### config.mk
export PLATFORM = asap7
export DESIGN_NAME = psm_arbiter
export DESIGN_NICKNAME = d
export VERILOG_FILES = /design/src/rtl/psm_pkg.sv /design/src/rtl/rr_arbiter.sv /design/src/rtl/psm_arbiter.sv
export SDC_FILE = /design/constraint.sdc
export NUM_CORES = 1
export LEC_CHECK = 0
export ABC_CLOCK_PERIOD_IN_PS = 295
export BUFFER_PORTS_ARGS = -buffer_cell BUFx3_ASAP7_75t_R
export CORE_AREA = 1.2 1.2 11 11.2
export CORNER = BC
export DETAILED_ROUTE_END_ITERATION = 12
export DIE_AREA = 0 0 12.2 12.4
export PLACE_DENSITY_LB_ADDON = 0.08
export SYNTH_ARGS = -nofsm -noshare
export SYNTH_HDL_FRONTEND = slang
export SYNTH_SLANG_ARGS = --single-unit
### constraint.sdc
# times in ps, capacitances in fF
create_clock -name Clock -period 295 [get_ports Clock]
set_clock_uncertainty 20 [all_clocks]
set_input_delay 14.75 -clock Clock [delete_from_list [all_inputs] [get_ports Clock]]
set_output_delay 14.75 -clock Clock [all_outputs]
set_load 10 [all_outputs]
### src/rtl/psm_pkg.sv
// Shared definitions for the PSM arbiter: FSM state encoding and nominal PSM phase timing.
package psm_pkg;

  typedef enum logic [2:0] {
    PSM_IDLE  = 3'd0,
    PSM_START = 3'd1,
    PSM_RUN   = 3'd2,
    PSM_DONE  = 3'd3,
    PSM_ABORT = 3'd4
  } psm_state_e;

  localparam int OP1_CYCLES      = 2;
  localparam int OP2_CYCLES      = 5;
  localparam int OP3_CYCLES      = 3;
  localparam int NOMINAL_LATENCY = 13;

endpackage

### src/rtl/rr_arbiter.sv
// Combinational round-robin pick: the first set request strictly above the pointer, wrapping.
module rr_arbiter #(
  parameter int NUM_REQ = 4,
  parameter int IDW     = 2
) (
  input  logic [NUM_REQ-1:0] req,
  input  logic [IDW-1:0]     ptr,
  output logic [NUM_REQ-1:0] grant,
  output logic [IDW-1:0]     idx,
  output logic               valid
);

  logic [IDW-1:0] cand_s;
  logic           hit_s;

  // Walk the requesters from pointer+1 around to the pointer itself; keep the first hit.
  always_comb begin
    grant  = '0;
    idx    = '0;
    valid  = 1'b0;
    cand_s = '0;
    hit_s  = 1'b0;
    for (int k = 1; k <= NUM_REQ; k++) begin
      cand_s = IDW'((int'(ptr) + k) % NUM_REQ);
      hit_s  = req[cand_s] & ~valid;
      idx    = hit_s ? cand_s : idx;
      valid  = valid | hit_s;
    end
    grant[idx] = valid;
  end

endmodule

### src/rtl/psm_arbiter.sv
// Round-robin front end sharing one PSM sequencer between NUM_REQ requesters,
// with per-phase result capture and a watchdog that aborts stalled transactions.
module psm_arbiter
  import psm_pkg::*;
#(
  parameter int NUM_REQ = 4,
  parameter int WIDTH   = 8,
  parameter int TIMEOUT = 16
) (
  input  logic                     Clock,
  input  logic                     Reset,
  input  logic [NUM_REQ-1:0]       Req,
  input  logic [NUM_REQ*WIDTH-1:0] Din1_bus,
  input  logic [NUM_REQ*WIDTH-1:0] Din2_bus,
  output logic [NUM_REQ-1:0]       Grant,
  output logic [NUM_REQ-1:0]       Done,
  output logic                     Err,
  output logic [WIDTH-1:0]         Res_or,
  output logic [WIDTH-1:0]         Res_xor,
  output logic [WIDTH-1:0]         Res_op3,
  output logic                     Busy,
  output logic                     Psm_start,
  output logic [WIDTH-1:0]         Psm_din1,
  output logic [WIDTH-1:0]         Psm_din2,
  input  logic                     Psm_ready,
  input  logic                     Psm_op1,
  input  logic                     Psm_op2,
  input  logic                     Psm_op3,
  input  logic [WIDTH-1:0]         Psm_dout
);

  localparam int IDW = $clog2(NUM_REQ);
  localparam int CW  = $clog2(TIMEOUT) + 1;

  localparam logic [2:0] ST_IDLE  = PSM_IDLE;
  localparam logic [2:0] ST_START = PSM_START;
  localparam logic [2:0] ST_RUN   = PSM_RUN;
  localparam logic [2:0] ST_DONE  = PSM_DONE;
  localparam logic [2:0] ST_ABORT = PSM_ABORT;

  logic [2:0]         state_r, next_state_s;
  logic [IDW-1:0]     ptr_r, id_r, win_idx_s;
  logic [NUM_REQ-1:0] win_onehot_s, grant_r, done_r;
  logic               win_valid_s, arb_s, expire_s;
  logic               err_r, busy_r, start_r, seen_op3_r;
  logic [CW-1:0]      cnt_r;
  logic [WIDTH-1:0]   a_r, b_r, res_or_r, res_xor_r, res_op3_r;

  rr_arbiter #(.NUM_REQ(NUM_REQ), .IDW(IDW)) u_rr (
    .req   (Req),
    .ptr   (ptr_r),
    .grant (win_onehot_s),
    .idx   (win_idx_s),
    .valid (win_valid_s)
  );

  assign expire_s = (cnt_r == CW'(TIMEOUT - 1));
  assign arb_s    = (state_r == ST_IDLE) && (next_state_s == ST_START);

  // Next-state decode; a stuck PSM (ready low) keeps IDLE from arbitrating.
  always_comb begin
    next_state_s = state_r;
    case (state_r)
      ST_IDLE:  next_state_s = (Psm_ready && win_valid_s) ? ST_START : ST_IDLE;
      ST_START: begin
        if (Psm_op1)       next_state_s = ST_RUN;
        else if (expire_s) next_state_s = ST_ABORT;
        else               next_state_s = ST_START;
      end
      ST_RUN: begin
        if (Psm_ready && seen_op3_r) next_state_s = ST_DONE;
        else if (expire_s)           next_state_s = ST_ABORT;
        else                         next_state_s = ST_RUN;
      end
      ST_DONE:  next_state_s = ST_IDLE;
      ST_ABORT: next_state_s = ST_IDLE;
      default:  next_state_s = ST_IDLE;
    endcase
  end

  // State, watchdog, pointer and the registered handshake outputs.
  always_ff @(posedge Clock or negedge Reset) begin
    if (!Reset) begin
      state_r    <= ST_IDLE;
      cnt_r      <= '0;
      ptr_r      <= IDW'(NUM_REQ - 1);
      id_r       <= '0;
      seen_op3_r <= 1'b0;
      grant_r    <= '0;
      done_r     <= '0;
      err_r      <= 1'b0;
      busy_r     <= 1'b0;
      start_r    <= 1'b0;
    end else begin
      state_r    <= next_state_s;
      cnt_r      <= ((next_state_s == state_r) && ((state_r == ST_START) || (state_r == ST_RUN)))
                    ? cnt_r + CW'(1) : '0;
      grant_r    <= arb_s ? win_onehot_s : '0;
      done_r     <= ((next_state_s == ST_DONE) || (next_state_s == ST_ABORT))
                    ? (NUM_REQ'(1) << id_r) : '0;
      err_r      <= (next_state_s == ST_ABORT);
      busy_r     <= (next_state_s != ST_IDLE);
      start_r    <= (next_state_s == ST_START);
      ptr_r      <= arb_s ? win_idx_s : ptr_r;
      id_r       <= arb_s ? win_idx_s : id_r;
      seen_op3_r <= arb_s ? 1'b0 : (seen_op3_r | ((state_r == ST_RUN) & Psm_op3));
    end
  end

  // Operands are frozen at arbitration; each phase result keeps its last captured value.
  always_ff @(posedge Clock or negedge Reset) begin
    if (!Reset) begin
      a_r       <= '0;
      b_r       <= '0;
      res_or_r  <= '0;
      res_xor_r <= '0;
      res_op3_r <= '0;
    end else begin
      a_r       <= arb_s ? Din1_bus[win_idx_s*WIDTH +: WIDTH] : a_r;
      b_r       <= arb_s ? Din2_bus[win_idx_s*WIDTH +: WIDTH] : b_r;
      res_or_r  <= ((state_r == ST_RUN) && Psm_op1) ? Psm_dout : res_or_r;
      res_xor_r <= ((state_r == ST_RUN) && Psm_op2) ? Psm_dout : res_xor_r;
      res_op3_r <= ((state_r == ST_RUN) && Psm_op3) ? Psm_dout : res_op3_r;
    end
  end

  assign Grant     = grant_r;
  assign Done      = done_r;
  assign Err       = err_r;
  assign Busy      = busy_r;
  assign Psm_start = start_r;
  assign Psm_din1  = a_r;
  assign Psm_din2  = b_r;
  assign Res_or    = res_or_r;
  assign Res_xor   = res_xor_r;
  assign Res_op3   = res_op3_r;

endmodule

### asap7_excerpts/config.mk
# Some lines of asap7/config.mk
# A value set with ?= is a default, which the design's own settings replace.
export DONT_USE_CELLS          = *x1p*_ASAP7* *xp*_ASAP7*
export DONT_USE_CELLS          += SDF* ICG*
export IO_PLACER_H             ?= M4
export IO_PLACER_V             ?= M5
export MIN_ROUTING_LAYER       ?= M2
export MIN_CLK_ROUTING_LAYER   ?= M4
export MAX_ROUTING_LAYER       ?= M7
### asap7_excerpts/tech.lef
# Some lines of asap7/lef/asap7_tech_1x_201209.lef
LAYER M2
  TYPE ROUTING ;
  DIRECTION HORIZONTAL ;
  WIDTH 0.018 ;
  PITCH 0.045 0.036 ;
END M2
LAYER M3
  TYPE ROUTING ;
  DIRECTION VERTICAL ;
  PITCH 0.036 ;
  WIDTH 0.018 ;
END M3
LAYER M4
  TYPE ROUTING ;
  DIRECTION HORIZONTAL ;
  PITCH 0.048 ;
  WIDTH 0.024 ;
END M4
LAYER M5
  TYPE ROUTING ;
  DIRECTION VERTICAL ;
  PITCH 0.048 ;
  WIDTH 0.024 ;
END M5
LAYER M6
  TYPE ROUTING ;
  DIRECTION HORIZONTAL ;
  PITCH 0.064 ;
  WIDTH 0.032 ;
END M6
LAYER M7
  TYPE ROUTING ;
  DIRECTION VERTICAL ;
  PITCH 0.064 ;
  WIDTH 0.032 ;
  TYPE ROUTING ;
  DIRECTION VERTICAL ;
END M7
# Some lines of asap7/lef/asap7sc7p5t_28_R_1x_220121a.lef
SITE asap7sc7p5t
  CLASS CORE ;
  SIZE 0.054 BY 0.270 ;
END asap7sc7p5t
### asap7_excerpts/setRC.tcl
# Some lines of asap7/setRC.tcl
# kohm/um and fF/um, for estimates until the routed wires are extracted.
set_layer_rc -layer M2 -resistance 4.62311E-02 -capacitance 1.84542E-01
set_layer_rc -layer M3 -resistance 3.63251E-02 -capacitance 1.53955E-01
set_layer_rc -layer M4 -resistance 2.03083E-02 -capacitance 1.89434E-01
set_layer_rc -layer M5 -resistance 1.93005E-02 -capacitance 1.71593E-01
set_layer_rc -layer M6 -resistance 1.18619E-02 -capacitance 1.76146E-01
set_layer_rc -layer M7 -resistance 1.25311E-02 -capacitance 1.47030E-01
set_wire_rc -signal -resistance 3.23151E-02 -capacitance 1.73323E-01
set_wire_rc -clock -resistance 5.13971E-02 -capacitance 1.44549E-01
### asap7_excerpts/cells.lib
/* Excerpt of the cell library that the flow read, with its values unchanged. It holds, for a
   selection of cell families, the type with the most instances after synthesis (run 1). Some cells
   of the worst setup path after synthesis (run 1) are included. Delay tables are given for some
   arcs of that path, cut to the rows and columns near its slews and loads. Where several tables fit
   an arc's edges, the slowest sets its delay; tables that set no delay on this path are left out.
   All files have the units and conditions of the first. Other cells, attributes and tables are
   omitted. */
/* asap7/lib/NLDM/asap7sc7p5t_AO_RVT_FF_nldm_211120.lib.gz */
library (asap7sc7p5t_AO_RVT_FF_nldm_211120) {
  delay_model : table_lookup;
  capacitive_load_unit (1,ff);
  leakage_power_unit : "1pW";
  time_unit : "1ps";
  voltage_unit : "1V";
  nom_temperature : 0;
  nom_voltage : 0.77;
  operating_conditions (PVT_0P77V_0C) {
    process : 1;
    temperature : 0;
    voltage : 0.77;
  }
  lu_table_template (delay_template_7x7_x1) {
    variable_1 : input_net_transition;
    variable_2 : total_output_net_capacitance;
  }
  cell (AO21x1_ASAP7_75t_R) {
    area : 0.08748;
    leakage_power () {
      value : 82.0151;
    }
    pin (Y) {
      direction : output;
      function : "(A1 * A2) + (B)";
    }
    pin (A1) {
      direction : input;
      capacitance : 0.620008;
    }
    pin (A2) {
      direction : input;
      capacitance : 0.634173;
    }
    pin (B) {
      direction : input;
      capacitance : 0.634463;
    }
  }
  cell (AO221x1_ASAP7_75t_R) {
    area : 0.1458;
    pin (Y) {
      direction : output;
      function : "(A1 * A2) + (B1 * B2) + (C)";
      timing () {
        related_pin : "C";
        timing_sense : positive_unate;
        timing_type : combinational;
        when : "(A1 * !A2 * !B1 * !B2)";
        cell_rise (delay_template_7x7_x1) {
          index_1 ("5, 10");
          index_2 ("0.72, 1.44, 2.88");
          values ( \
            "13.4807, 15.7211, 19.7444", \
            "15.1117, 17.3482, 21.3707" \
          );
        }
      }
    }
    pin (A1) {
      direction : input;
      capacitance : 0.524398;
    }
    pin (A2) {
      direction : input;
      capacitance : 0.490212;
    }
    pin (B1) {
      direction : input;
      capacitance : 0.570435;
    }
    pin (B2) {
      direction : input;
      capacitance : 0.537586;
    }
    pin (C) {
      direction : input;
      capacitance : 0.534412;
    }
  }
}
/* asap7/lib/NLDM/asap7sc7p5t_INVBUF_RVT_FF_nldm_220122.lib.gz */
library (asap7sc7p5t_INVBUF_RVT_FF_nldm_211120) {
  lu_table_template (delay_template_7x7_x1) {
    variable_1 : input_net_transition;
    variable_2 : total_output_net_capacitance;
  }
  cell (BUFx6f_ASAP7_75t_R) {
    area : 0.1458;
    pin (Y) {
      direction : output;
      function : "A";
      timing () {
        related_pin : "A";
        timing_sense : positive_unate;
        timing_type : combinational;
        cell_fall (delay_template_7x7_x1) {
          index_1 ("5, 10, 20, 40");
          index_2 ("5.76, 11.52");
          values ( \
            "13.293, 16.0337", \
            "14.9841, 17.745", \
            "18.0847, 20.795", \
            "22.59, 25.426" \
          );
        }
      }
    }
    pin (A) {
      direction : input;
      capacitance : 1.33316;
    }
  }
  cell (INVx1_ASAP7_75t_R) {
    area : 0.04374;
    leakage_power () {
      value : 32.6162;
    }
    pin (Y) {
      direction : output;
      function : "!A";
    }
    pin (A) {
      direction : input;
      capacitance : 0.683716;
    }
  }
}
/* asap7/lib/NLDM/asap7sc7p5t_OA_RVT_FF_nldm_211120.lib.gz */
library (asap7sc7p5t_OA_RVT_FF_nldm_211120) {
  lu_table_template (delay_template_7x7_x1) {
    variable_1 : input_net_transition;
    variable_2 : total_output_net_capacitance;
  }
  cell (OA21x2_ASAP7_75t_R) {
    area : 0.10206;
    pin (Y) {
      direction : output;
      function : "(A1 * B) + (A2 * B)";
      timing () {
        related_pin : "A1";
        timing_sense : positive_unate;
        timing_type : combinational;
        cell_rise (delay_template_7x7_x1) {
          index_1 ("5, 10");
          index_2 ("1.44, 2.88");
          values ( \
            "15.7801, 18.3333", \
            "17.2546, 19.8084" \
          );
        }
      }
    }
    pin (A1) {
      direction : input;
      capacitance : 0.618357;
    }
    pin (A2) {
      direction : input;
      capacitance : 0.64849;
    }
    pin (B) {
      direction : input;
      capacitance : 0.636321;
    }
  }
}
/* asap7/lib/NLDM/asap7sc7p5t_SIMPLE_RVT_FF_nldm_211120.lib.gz */
library (asap7sc7p5t_SIMPLE_RVT_FF_nldm_250407) {
  lu_table_template (delay_template_7x7) {
    variable_1 : input_net_transition;
    variable_2 : total_output_net_capacitance;
  }
  cell (AND2x2_ASAP7_75t_R) {
    area : 0.08748;
    cell_leakage_power : 91.3895;
    leakage_power () {
      value : 91.3895;
    }
    pin (Y) {
      direction : output;
      function : "(A * B)";
      timing () {
        related_pin : "A";
        timing_sense : positive_unate;
        timing_type : combinational;
        cell_fall (delay_template_7x7) {
          index_1 ("5, 10");
          index_2 ("1.44, 2.88, 5.76");
          values ( \
            "14.7889, 17.0451, 20.8803", \
            "16.4898, 18.7461, 22.5859" \
          );
        }
      }
    }
    pin (A) {
      direction : input;
      capacitance : 0.565527;
    }
    pin (B) {
      direction : input;
      capacitance : 0.577011;
    }
  }
}
/* asap7/lib/NLDM/asap7sc7p5t_SEQ_RVT_FF_nldm_220123.lib */
library (asap7sc7p5t_SEQ_RVT_FF_nldm_220123) {
  lu_table_template (delay_template_7x7) {
    variable_1 : input_net_transition;
    variable_2 : total_output_net_capacitance;
  }
  cell (DFFASRHQNx1_ASAP7_75t_R) {
    area : 0.37908;
    leakage_power () {
      value : 190.671;
    }
    pin (QN) {
      direction : output;
      function : "IQN";
      timing () {
        related_pin : "CLK";
        timing_sense : non_unate;
        timing_type : rising_edge;
        cell_fall (delay_template_7x7) {
          index_1 ("5, 10, 20");
          index_2 ("0.72, 1.44");
          values ( \
            "36.5224, 40.4407", \
            "38.0546, 41.9779", \
            "40.8568, 44.7739" \
          );
        }
      }
    }
    pin (CLK) {
      direction : input;
      capacitance : 0.503152;
    }
    pin (D) {
      direction : input;
      capacitance : 0.623429;
    }
    pin (RESETN) {
      direction : input;
      capacitance : 0.802909;
    }
    pin (SETN) {
      direction : input;
      capacitance : 1.16446;
    }
    ff (IQN,IQNN) {
      clear : "!SETN";
      clocked_on : "CLK";
      next_state : "!D";
      preset : "!RESETN";
    }
  }
}
---- Cells and area after synthesis (run 1), for the excerpt's cell types ----
instances and area
  library cell                   count  area (sq um)
  INVx1                          66     2.887
  DFFASRHQNx1                    63     23.882
  AND2x2                         57     4.986
  AO21x1                         43     3.762
  OA21x2                         19     1.939
  AO221x1                        16     2.333
  BUFx6f                         1      0.146
  types not in the excerpt (20)  84     7.815
  total                          349    47.750

---- Worst setup path after synthesis (run 1), arc by arc ----
Ideal clock, no wire load.
start of the path
  path type ............................... register to register
  clock arrival at the launching flip-flop .. 0.0 ps
arc by arc
  library cell  pins       edge in and out  input transition (ps)  fanout  output load (fF)  cell delay (ps)  arrival at the output (ps)
  DFFASRHQNx1   CLK -> QN  rise -> fall     0.0                    1       1.33              38.3             38.3
  BUFx6f        A -> Y     fall -> fall     18.3                   7       5.87              17.6             55.9
  AND2x2        A -> Y     fall -> fall     8.7                    1       0.63              14.8             70.7
  AO21x1        B -> Y     fall -> fall     5.4                    2       1.55              17.5             88.2
  AOI221x1      B1 -> Y    fall -> rise     11.1                   8       4.96              27.2             115.4
  BUFx3         A -> Y     rise -> rise     51.2                   10      5.76              25.4             140.8
  AND2x2        B -> Y     rise -> rise     15.7                   1       0.61              16.1             156.9
  OA21x2        A1 -> Y    rise -> rise     6.2                    1       0.53              14.5             171.4
  AO221x1       C -> Y     rise -> rise     6.6                    1       0.62              13.7             185.1
end of the path
  data arrival time ....................... 185.1 ps
  data required time ...................... 260.0 ps
  setup slack ............................. 74.9 ps

==> run_results.csv, run 1 <==
group,metric,value,unit
timing,slew_headroom,50.1,%
logic_synthesis,synth_top_area_cell,"DFFASRHQNx1",
logic_synthesis,synth_area_leaders,"DFFASRHQNx1 (50%), AND2x2 (10%), AO21x1 (7.9%), INVx1 (6.0%), AO221x1 (4.9%)",
timing,max_freq,3480,MHz
setup_path,cp-start-kind,"flop",
hold_path,worst_hold_path.endpoint,"Res_xor[2]",
clock_tree,cts-htree-levels,3,
status,outcome,"completed",
clock_tree,clk_pin_slew,25,ps
global_routing,groute.usage.overall,10.2,%
global_routing,gr-total-overflow,0,
global_routing,grt_pass1_vias,4300,
placement,hpwl,815,um
timing,layout_min_cycle_time,287,ps
clock_tree,cts_buffer_depth,2,
hold_path,holdPathStages,4,
clock_tree,clock_latency,45,ps
setup_path,reg2reg_to,"Psm_din1[1]",
setup_path,crit_required,319,ps
logic_synthesis,yosys_warnings,1,
timing,hold_viol_final,0,
logic_synthesis,netlist.area_leader.share,50.0,%
setup_path,worstSetupPathType,"reg -> reg",
hold_path,hp-class,"in -> reg",
floorplanning,die_area,151,um2
timing,setup_tns,0,ps
drt,wl_m3,648,um
drt,totalWireLength,1.31,mm
floorplanning,initial_core_util,50.5,%
drt,drt_iter0_drc,51,
floorplanning,die_h,12.4,um
setup_path,r2r_cells,8,
clock_tree,cts_tree,"built",
setup_path,cp-end-kind,"flop",
timing,hold_slack,1.60,ps
setup_path,path_max_fanout,34,
power,leakagePower,0.0400,uW
logic_synthesis,ys_seq_elements,63,
clock_tree,post_cts_resize_count,0,
logic_synthesis,yosysSeqAreaShare,50.0,%
logic_synthesis,synth-xor-area-share,0.336,%
timing,rsz0062_at_grt,"false",
timing,drv_slew,0,
logic_synthesis,syn-instance-count,349,
layout,nFillCells,432,
floorplanning,fp.dieW,12.2,um
logic_synthesis,synthAdderAreaFrac,0,%
drt,vias,4587,
drt,post_drt_via_cell_ratio,5.87,
global_routing,grt_max_degree,47,
layout,final_nets,787,
clock_tree,root_buffer,"BUFx2",
placement,routabilityCongestion,0.553,
logic_synthesis,synth_comb_area_leader,"simple AND/OR/NAND/NOR gates",
setup_path,r2r_slack,8,ps
logic_synthesis,avgSynthCellArea,0.137,um2
logic_synthesis,synth_compound_area_share,19.8,%
drt,wire_per_inst,1.68,um
floorplanning,io_pins,133,
drt,m4_length,184,um
drt,dr.pass1.iters,4,
clock_tree,clock_sinks,63,
layout,diodes,0,
clock_tree,cts_buffers,9,
drt,antenna_left,0,
floorplanning,core-area,94.5,um2
flow_run,drv_cap,0,
timing,worst_pin_slew,160,ps
timing,fin_crit_sh,97.4,%
setup_path,critPathArrivalTime,311,ps
logic_synthesis,syn_area,47.7,um2
power,irDropWorstVdd,11.4,mV
power,power_density,27100,nW/um2
logic_synthesis,yosys.area_share.simple,21.1,%
drt,drc_errors,0,
placement,numPortBuffers,132,
hold_path,hp-start,"Psm_op2",
floorplanning,rows,36,
timing,setup_violations,0,
setup_path,regToRegStartpoint,"ptr_r[1]",
layout,synthToLayoutAreaGrowth,59.8,%
drt,wl_m2,421,um
layout,drive_gt1_share,55.6,%
logic_synthesis,ys_types,27,
global_routing,grt_pass1_wl,1.99,mm
what timing repair did:
action,4_1_cts,5_1_grt
setup endpoints to repair,0,0
setup buffers,0,0
hold buffers,125,38
endpoints found under the hold margin,102,22
synth_stat cells:
| cell type | number |
|---|---|
| OR2x2 | 2 |
| DFFASRHQNx1 | 63 |
| AO221x1 | 16 |
| AND3x1 | 24 |
| NOR2x1 | 17 |
| AOI21x1 | 5 |
| BUFx3 | 5 |
| NAND2x1 | 5 |
| AO32x1 | 1 |
| AO21x1 | 43 |
| OA211x2 | 1 |
| OAI21x1 | 1 |
| XOR2x2 | 1 |
| AND5x1 | 1 |
| AO221x2 | 1 |
| INVx1 | 66 |
| OR4x1 | 2 |
| AND2x2 | 57 |
| OR5x1 | 1 |
| BUFx6f | 1 |
| AND4x1 | 1 |
| AOI221x1 | 1 |
| AO22x1 | 1 |
| BUFx2 | 9 |
| OR3x1 | 4 |
| OA21x2 | 19 |
| TIEHIx1 | 1 |
worst max-delay path: stages, from the launching register on:
cell	delay [ps]
DFFASRHQNx1	63
AND2x2	25
AO21x1	18
AO221x2	51
AND2x2	30
OA21x2	17
BUFx2	13
AO221x1	21
BUFx2	14
where the power goes:
group | total [uW] | internal (uW) | switching, uW
Sequential | 557 | 475 | 82.4
Clock | 191 | 69.6 | 122
Combinational | 1320 | 572 | 749
area by class of cell:
| class | instances | area [um2] | area share (%) |
|---|---|---|---|
| clock inverter | 5 | 0.394 | 0.516 |
| tie | 63 | 2.76 | 3.61 |
| sequential | 63 | 23.9 | 31.3 |
| clock buffer | 11 | 0.904 | 1.18 |
| multi-input combinational | 204 | 19.7 | 25.8 |
| timing repair buffer | 298 | 23.7 | 31.0 |
| inverter | 66 | 2.89 | 3.78 |
| tap | 72 | 2.10 | 2.75 |
logic make-up after synthesis:
family	after synthesis
xor gates and xnor gates	1
and+or+nand+nor	114
buffers and inverters	81
AOI/OAI and AO/OA	89
DFF	63
other	1
registers in the layout, indices dropped and copies added, names as in the netlist, 4 cells and up:
name / cells
Psm_din1: 8
Psm_din2: 8
Res_op3: 8
Res_or: 8
Res_xor: 8
cnt_r: 5
Done: 4
Grant: 4
worst max-delay path by stage:
stage / from / to / slack [ps]
3_5_place_dp: ptr_r[1] / Psm_din1[4] / 43
6_report: ptr_r[1] / Psm_din1[1] / 8
5_1_grt: ptr_r[1] / Psm_din1[2] / 4
3_3_place_gp: ptr_r[1] / Psm_din2[5] / 46
4_1_cts: ptr_r[1] / Psm_din1[3] / 25
2_1_floorplan: ptr_r[1] / Psm_din1[0] / 75
cell usage in the layout (no fill, tap or decap), drive strengths merged, types with 2 or more instances in the layout:
master / count
AO21: 43
AND3: 24
TIEHI: 63
AO221: 17
INV: 71
OR3: 4
DFFASRHQN: 63
BUF: 309
NOR2: 17
OR4: 2
OR2: 2
AOI21: 5
AND2: 57
NAND2: 5
OA21: 19
metal layers:
metal  vias up  GRT usage (%)  part of all wire (%)
M4          61           6.47                    14
M1        1786              -                     -
M3         347           20.8                    49
M6           0              0                     0
M2        2393           19.5                    32
M5           0           3.21                   4.4
M7           -              0                     0
stage by stage:
stage	total power (uW)	area (um2)	util [%]	cells	setup WS [ps]
6_report	2070	76.3	80.8	782	7.69
5_1_grt	2130	76.3	80.8	782	3.77
4_1_cts	2040	73.5	77.8	744	25.3
3_5_place_dp	1700	63.1	66.8	603	42.6
3_3_place_gp	1680	63.1	66.8	603	46.4
2_1_floorplan	1450	50.5	-	411	74.9
(Power assumes the default switching activity.)
==> run 2: changes to the inputs <==
HOLD_SLACK_MARGIN = 12.0   (was unset)
==> run 2 against run 1 <==
Compared with the run above: final cell count is 8.1% higher; total power is 2.6% higher; critical endpoint is now Psm_din1[2]; first-iteration DRC count is 63% higher; highest routed layer unchanged.
==> run_results.csv, run 2 (synthesis results as in run 1) <==
group,metric,value,unit
clock_tree,root_buffer,"BUFx2",
hold_path,hp-start,"Psm_op2",
hold_path,holdPathStages,5,
timing,layout_min_cycle_time,291,ps
drt,drt_iter0_drc,83,
clock_tree,clk_pin_slew,25,ps
clock_tree,post-cts-setup-buffers,0,
timing,drv_slew,0,
drt,antenna_left,0,
global_routing,grt_pass1_wl,2.02,mm
flow_run,drv_cap,0,
global_routing,grt_max_degree,47,
global_routing,gr-total-overflow,0,
setup_path,worstSetupPathType,"reg -> reg",
clock_tree,cts_tree,"built",
power,leakagePower,0.0427,uW
floorplanning,rows,36,
drt,wire_per_inst,1.83,um
floorplanning,initial_core_util,50.5,%
timing,slew_headroom,48.4,%
status,outcome,"completed",
drt,post_drt_via_cell_ratio,6.08,
clock_tree,clock_latency,46,ps
placement,numPortBuffers,132,
placement,hpwl,815,um
timing,worst_pin_slew,165,ps
setup_path,cp-start-kind,"flop",
clock_tree,clock_sinks,63,
layout,synthToLayoutAreaGrowth,69.4,%
global_routing,grt_pass1_vias,4373,
clock_tree,post_cts_resize_count,0,
setup_path,r2r_cells,8,
setup_path,regToRegStartpoint,"ptr_r[1]",
setup_path,cp_slowest_cell,"DFFASRHQNx1",
clock_tree,cts_buffers,9,
clock_tree,cts-htree-levels,3,
global_routing,groute.usage.overall,10.3,%
floorplanning,core-area,94.5,um2
placement,routabilityCongestion,0.553,
timing,fin_crit_sh,98.7,%
timing,setup_violations,0,
setup_path,critPathArrivalTime,313,ps
setup_path,cp-startpoint,"ptr_r[1]",
floorplanning,die_area,151,um2
layout,diodes,0,
timing,hold_viol_final,0,
layout,final_common_cell,"BUFx2",
clock_tree,cts_buffer_depth,2,
placement,dp_cells,603,
timing,max_freq,3430,MHz
setup_path,crit_chain,"AND2x2, AO21x1, AO221x2, AND2x2, OA21x2, BUFx2, AO221x1, BUFx2",
layout,instances_no_fill,845,
setup_path,cp-end-kind,"flop",
timing,setup_tns,0,ps
floorplanning,fp.dieW,12.2,um
floorplanning,die_h,12.4,um
hold_path,hp-class,"in -> reg",
drt,totalWireLength,1.55,mm
layout,final_cell_mix,"BUFx2 (236), BUFx3 (135), INVx1 (66)",
power,power_density,26200,nW/um2
floorplanning,io_pins,133,
power,irDropWorstVdd,11.8,mV
setup_path,path_max_fanout,34,
layout,final_nets,850,
setup_path,crit_required,317,ps
drt,dr.pass1.iters,4,
layout,drive_gt1_share,59.2,%
drt,drc_errors,0,
drt,vias,5136,
setup_path,slowest_delay,64,ps
## run 2: cell types whose count changed in the layout (fill, tap and decap cells not counted)
cell | before | now
BUFx2 | 173 | 236
## run 2: repair_timing
item	4_1_cts	5_1_grt
hold buffers	128	98
endpoints found under the setup margin	0	0
endpoints found under the hold margin	124	49
## run 2: worst paths after layout
kind | end | slack [ps]
min reg2reg | Err | 26
max | Psm_din1[2] | 4
min | Res_xor[2] | 14
max reg2reg | Psm_din1[2] | 4
max in group asynchronous | ptr_r[0] | 152
min in group asynchronous | Res_op3[1] | 15
## run 2: where the power goes
part,internal [uW],leakage [uW],switching [uW]
clock network,69.7,0.000864,125
registers,475,0.00704,86.4
logic,593,0.0348,775
total,1140,0.0427,986
## run 2: stage by stage
stage / setup slack, ps / util, % / hold WS (ps) / area (um2) / power, uW
floorplan: 74.9 / - / -31.0 / 50.5 / 1450
global placement: 46.4 / 66.8 / 10.6 / 63.1 / 1680
detailed placement: 42.6 / 66.8 / 10.7 / 63.1 / 1700
CTS: 25.3 / 78.1 / -23.6 / 73.8 / 2030
global route: -1.03 / 85.6 / 12.6 / 80.9 / 2180
finish: 3.76 / 85.6 / 13.8 / 80.9 / 2120
## run 2: per-layer routing
metal  global-route usage [%]  routed length (um)
M3                       21.1                 777
M6                          0                   0
M7                          0                   0
M5                       3.52                  58
M4                       6.50                 240
M2                       19.5                 471
## run 2: critical path, delay by kind of cell (launching register included)
kind,cells,cell delay (ps)
AO/OA/AOI/OAI,4,111
buffers and inverters,2,27
flip-flops,1,64
AND/OR/NAND/NOR,2,55
## run 2: cell type report
cell class	count	area [um2]
well taps	72	2.10
clock inverters	5	0.394
repair buffers	361	28.3
flip-flops and latches	63	23.9
inverters	66	2.89
fillers	332	13.6
multi-input cells	204	19.7
clock buffers	11	0.904
tie cells	63	2.76
==> run 3: changes to the inputs <==
SETUP_SLACK_MARGIN = 10.0   (was unset)
==> run 3 against run 2 <==
Compared with the run above: die area did not move; largest power group unchanged; global-route usage did not move; total power decreased by 0.49%.
==> run_results.csv, run 3 (synthesis results as in run 1) <==
group,metric,value,unit
status,outcome,"completed",
global_routing,gr-total-overflow,0,
timing,setup_tns,0,ps
flow_run,drv_cap,0,
drt,post_drt_via_cell_ratio,6.08,
power,power_density,26100,nW/um2
hold_path,holdPathStages,6,
timing,slew_headroom,50.7,%
power,combPwrFrac,64.3,%
power,p_clk_share,9.2,%
setup_path,crit_required,321,ps
timing,setup_violations,0,
clock_tree,root_buffer,"BUFx2",
drt,dr.pass1.iters,4,
clock_tree,clock_sinks,63,
floorplanning,io_pins,133,
timing,drv_slew,0,
global_routing,grt_pass1_wl,2.02,mm
clock_tree,clock_latency,45,ps
timing,fin_crit_sh,95.9,%
power,leakagePower,0.0426,uW
floorplanning,rows,36,
power,intPower,1130,uW
drt,drt_iter0_drc,107,
timing,hold_slack,13.8,ps
timing,worst_pin_slew,158,ps
clock_tree,post_cts_resize_count,0,
clock_tree,cts_tree,"built",
floorplanning,die_h,12.4,um
clock_tree,cts_buffers,9,
placement,hpwl,815,um
drt,drc_errors,0,
clock_tree,cts-htree-levels,3,
global_routing,grt_max_degree,47,
drt,totalWireLength,1.56,mm
layout,synthToLayoutAreaGrowth,69.7,%
timing,hold_viol_final,0,
placement,numPortBuffers,132,
floorplanning,initial_core_util,50.5,%
hold_path,hp-class,"in -> reg",
floorplanning,fp.dieW,12.2,um
power,switchingPower,982,uW
setup_path,cp-start-kind,"flop",
power,seqPwrFrac,26.5,%
layout,final_common_cell,"BUFx2",
drt,wire_per_inst,1.84,um
setup_path,path_max_fanout,34,
floorplanning,core-area,94.5,um2
floorplanning,die_area,151,um2
clock_tree,clk_pin_slew,25,ps
timing,rsz0062_at_grt,"false",
clock_tree,cts_buffer_depth,2,
power,irDropWorstVdd,11.6,mV
setup_path,cp-end-kind,"flop",
power,p_sw_share,46.5,%
layout,final_nets,852,
drt,antenna_left,0,
placement,routabilityCongestion,0.553,
power,total_power,2110,uW
global_routing,grt_pass1_vias,4373,
global_routing,groute.usage.overall,10.3,%
setup_path,r2r_cells,8,
timing,max_freq,3540,MHz
layout,final_cell_mix,"BUFx2 (238), BUFx3 (135), INVx1 (66)",
timing,layout_min_cycle_time,283,ps
setup_path,critPathArrivalTime,309,ps
layout,drive_gt1_share,59.4,%
drt,vias,5149,
layout,diodes,0,
clock_tree,post-cts-setup-buffers,0,
setup_path,worstSetupPathType,"reg -> reg",
## run 3: cell count changes in the layout (fill, tap and decap cells not counted)
cell / change
BUFx2: +2
## run 3: metrics by stage
stage | worst slack (ps) | util [%] | area (um2) | cells
floorplan | 74.9 | - | 50.5 | 411
global placement | 46.4 | 66.8 | 63.1 | 603
detailed placement | 42.6 | 66.8 | 63.1 | 603
CTS | 25.3 | 78.1 | 73.8 | 747
global route | 7.75 | 85.8 | 81.1 | 847
finish | 12.2 | 85.8 | 81.1 | 847
## run 3: per-layer routing
layer / vias up / wire length (um) / global-route usage [%]
M1: 1916 / - / -
M2: 2678 / 480 / 19.5
M6: 0 / 0 / 0
M5: 0 / 63 / 3.52
M7: - / 0 / 0
M4: 68 / 229 / 6.50
M3: 487 / 787 / 21.1
## run 3: what timing repair did
action	in CTS	in global routing
hold buffers	128	100
setup endpoints to repair	0	0
hold endpoints to repair	124	49
## run 3: cell type report
| cell class | instances | area (um2) |
|---|---|---|
| clock buffers | 11 | 0.904 |
| clock inverters | 5 | 0.394 |
| fillers | 318 | 13.4 |
| inverters | 66 | 2.89 |
| multi-input cells | 204 | 19.7 |
| flip-flops and latches | 63 | 23.9 |
| well taps | 72 | 2.10 |
| tie cells | 63 | 2.76 |
| repair buffers | 363 | 28.4 |
## run 3: critical path: stages, from the launching register on
cell	delay, ps
DFFASRHQNx1	63
AND2x2	25
AO21x1	18
AO221x2	53
AND2x2	30
OA21x2	18
BUFx2	14
AO221x1	22
BUFx2	14
## run 3: power groups by stage
stage | combinational (uW) | clock [uW] | sequential, uW
finish | 1360 | 195 | 560
global route | 1400 | 203 | 567
CTS | 1290 | 193 | 556
detailed placement | 1130 | 0 | 565
global placement | 1120 | 0 | 563
floorplan | 901 | 0 | 551
## run 3: path summary, 6_finish.rpt
check | from | endpoint | slack (ps)
max in group asynchronous | Reset | ptr_r[0] | 157
min in group asynchronous | Reset | Psm_din2[7] | 17
min reg2reg | id_r[0] | id_r[0] | 25
min | Din1_bus[18] | Psm_din1[2] | 14
max reg2reg | ptr_r[1] | Psm_din2[1] | 12
max | ptr_r[1] | Psm_din2[1] | 12
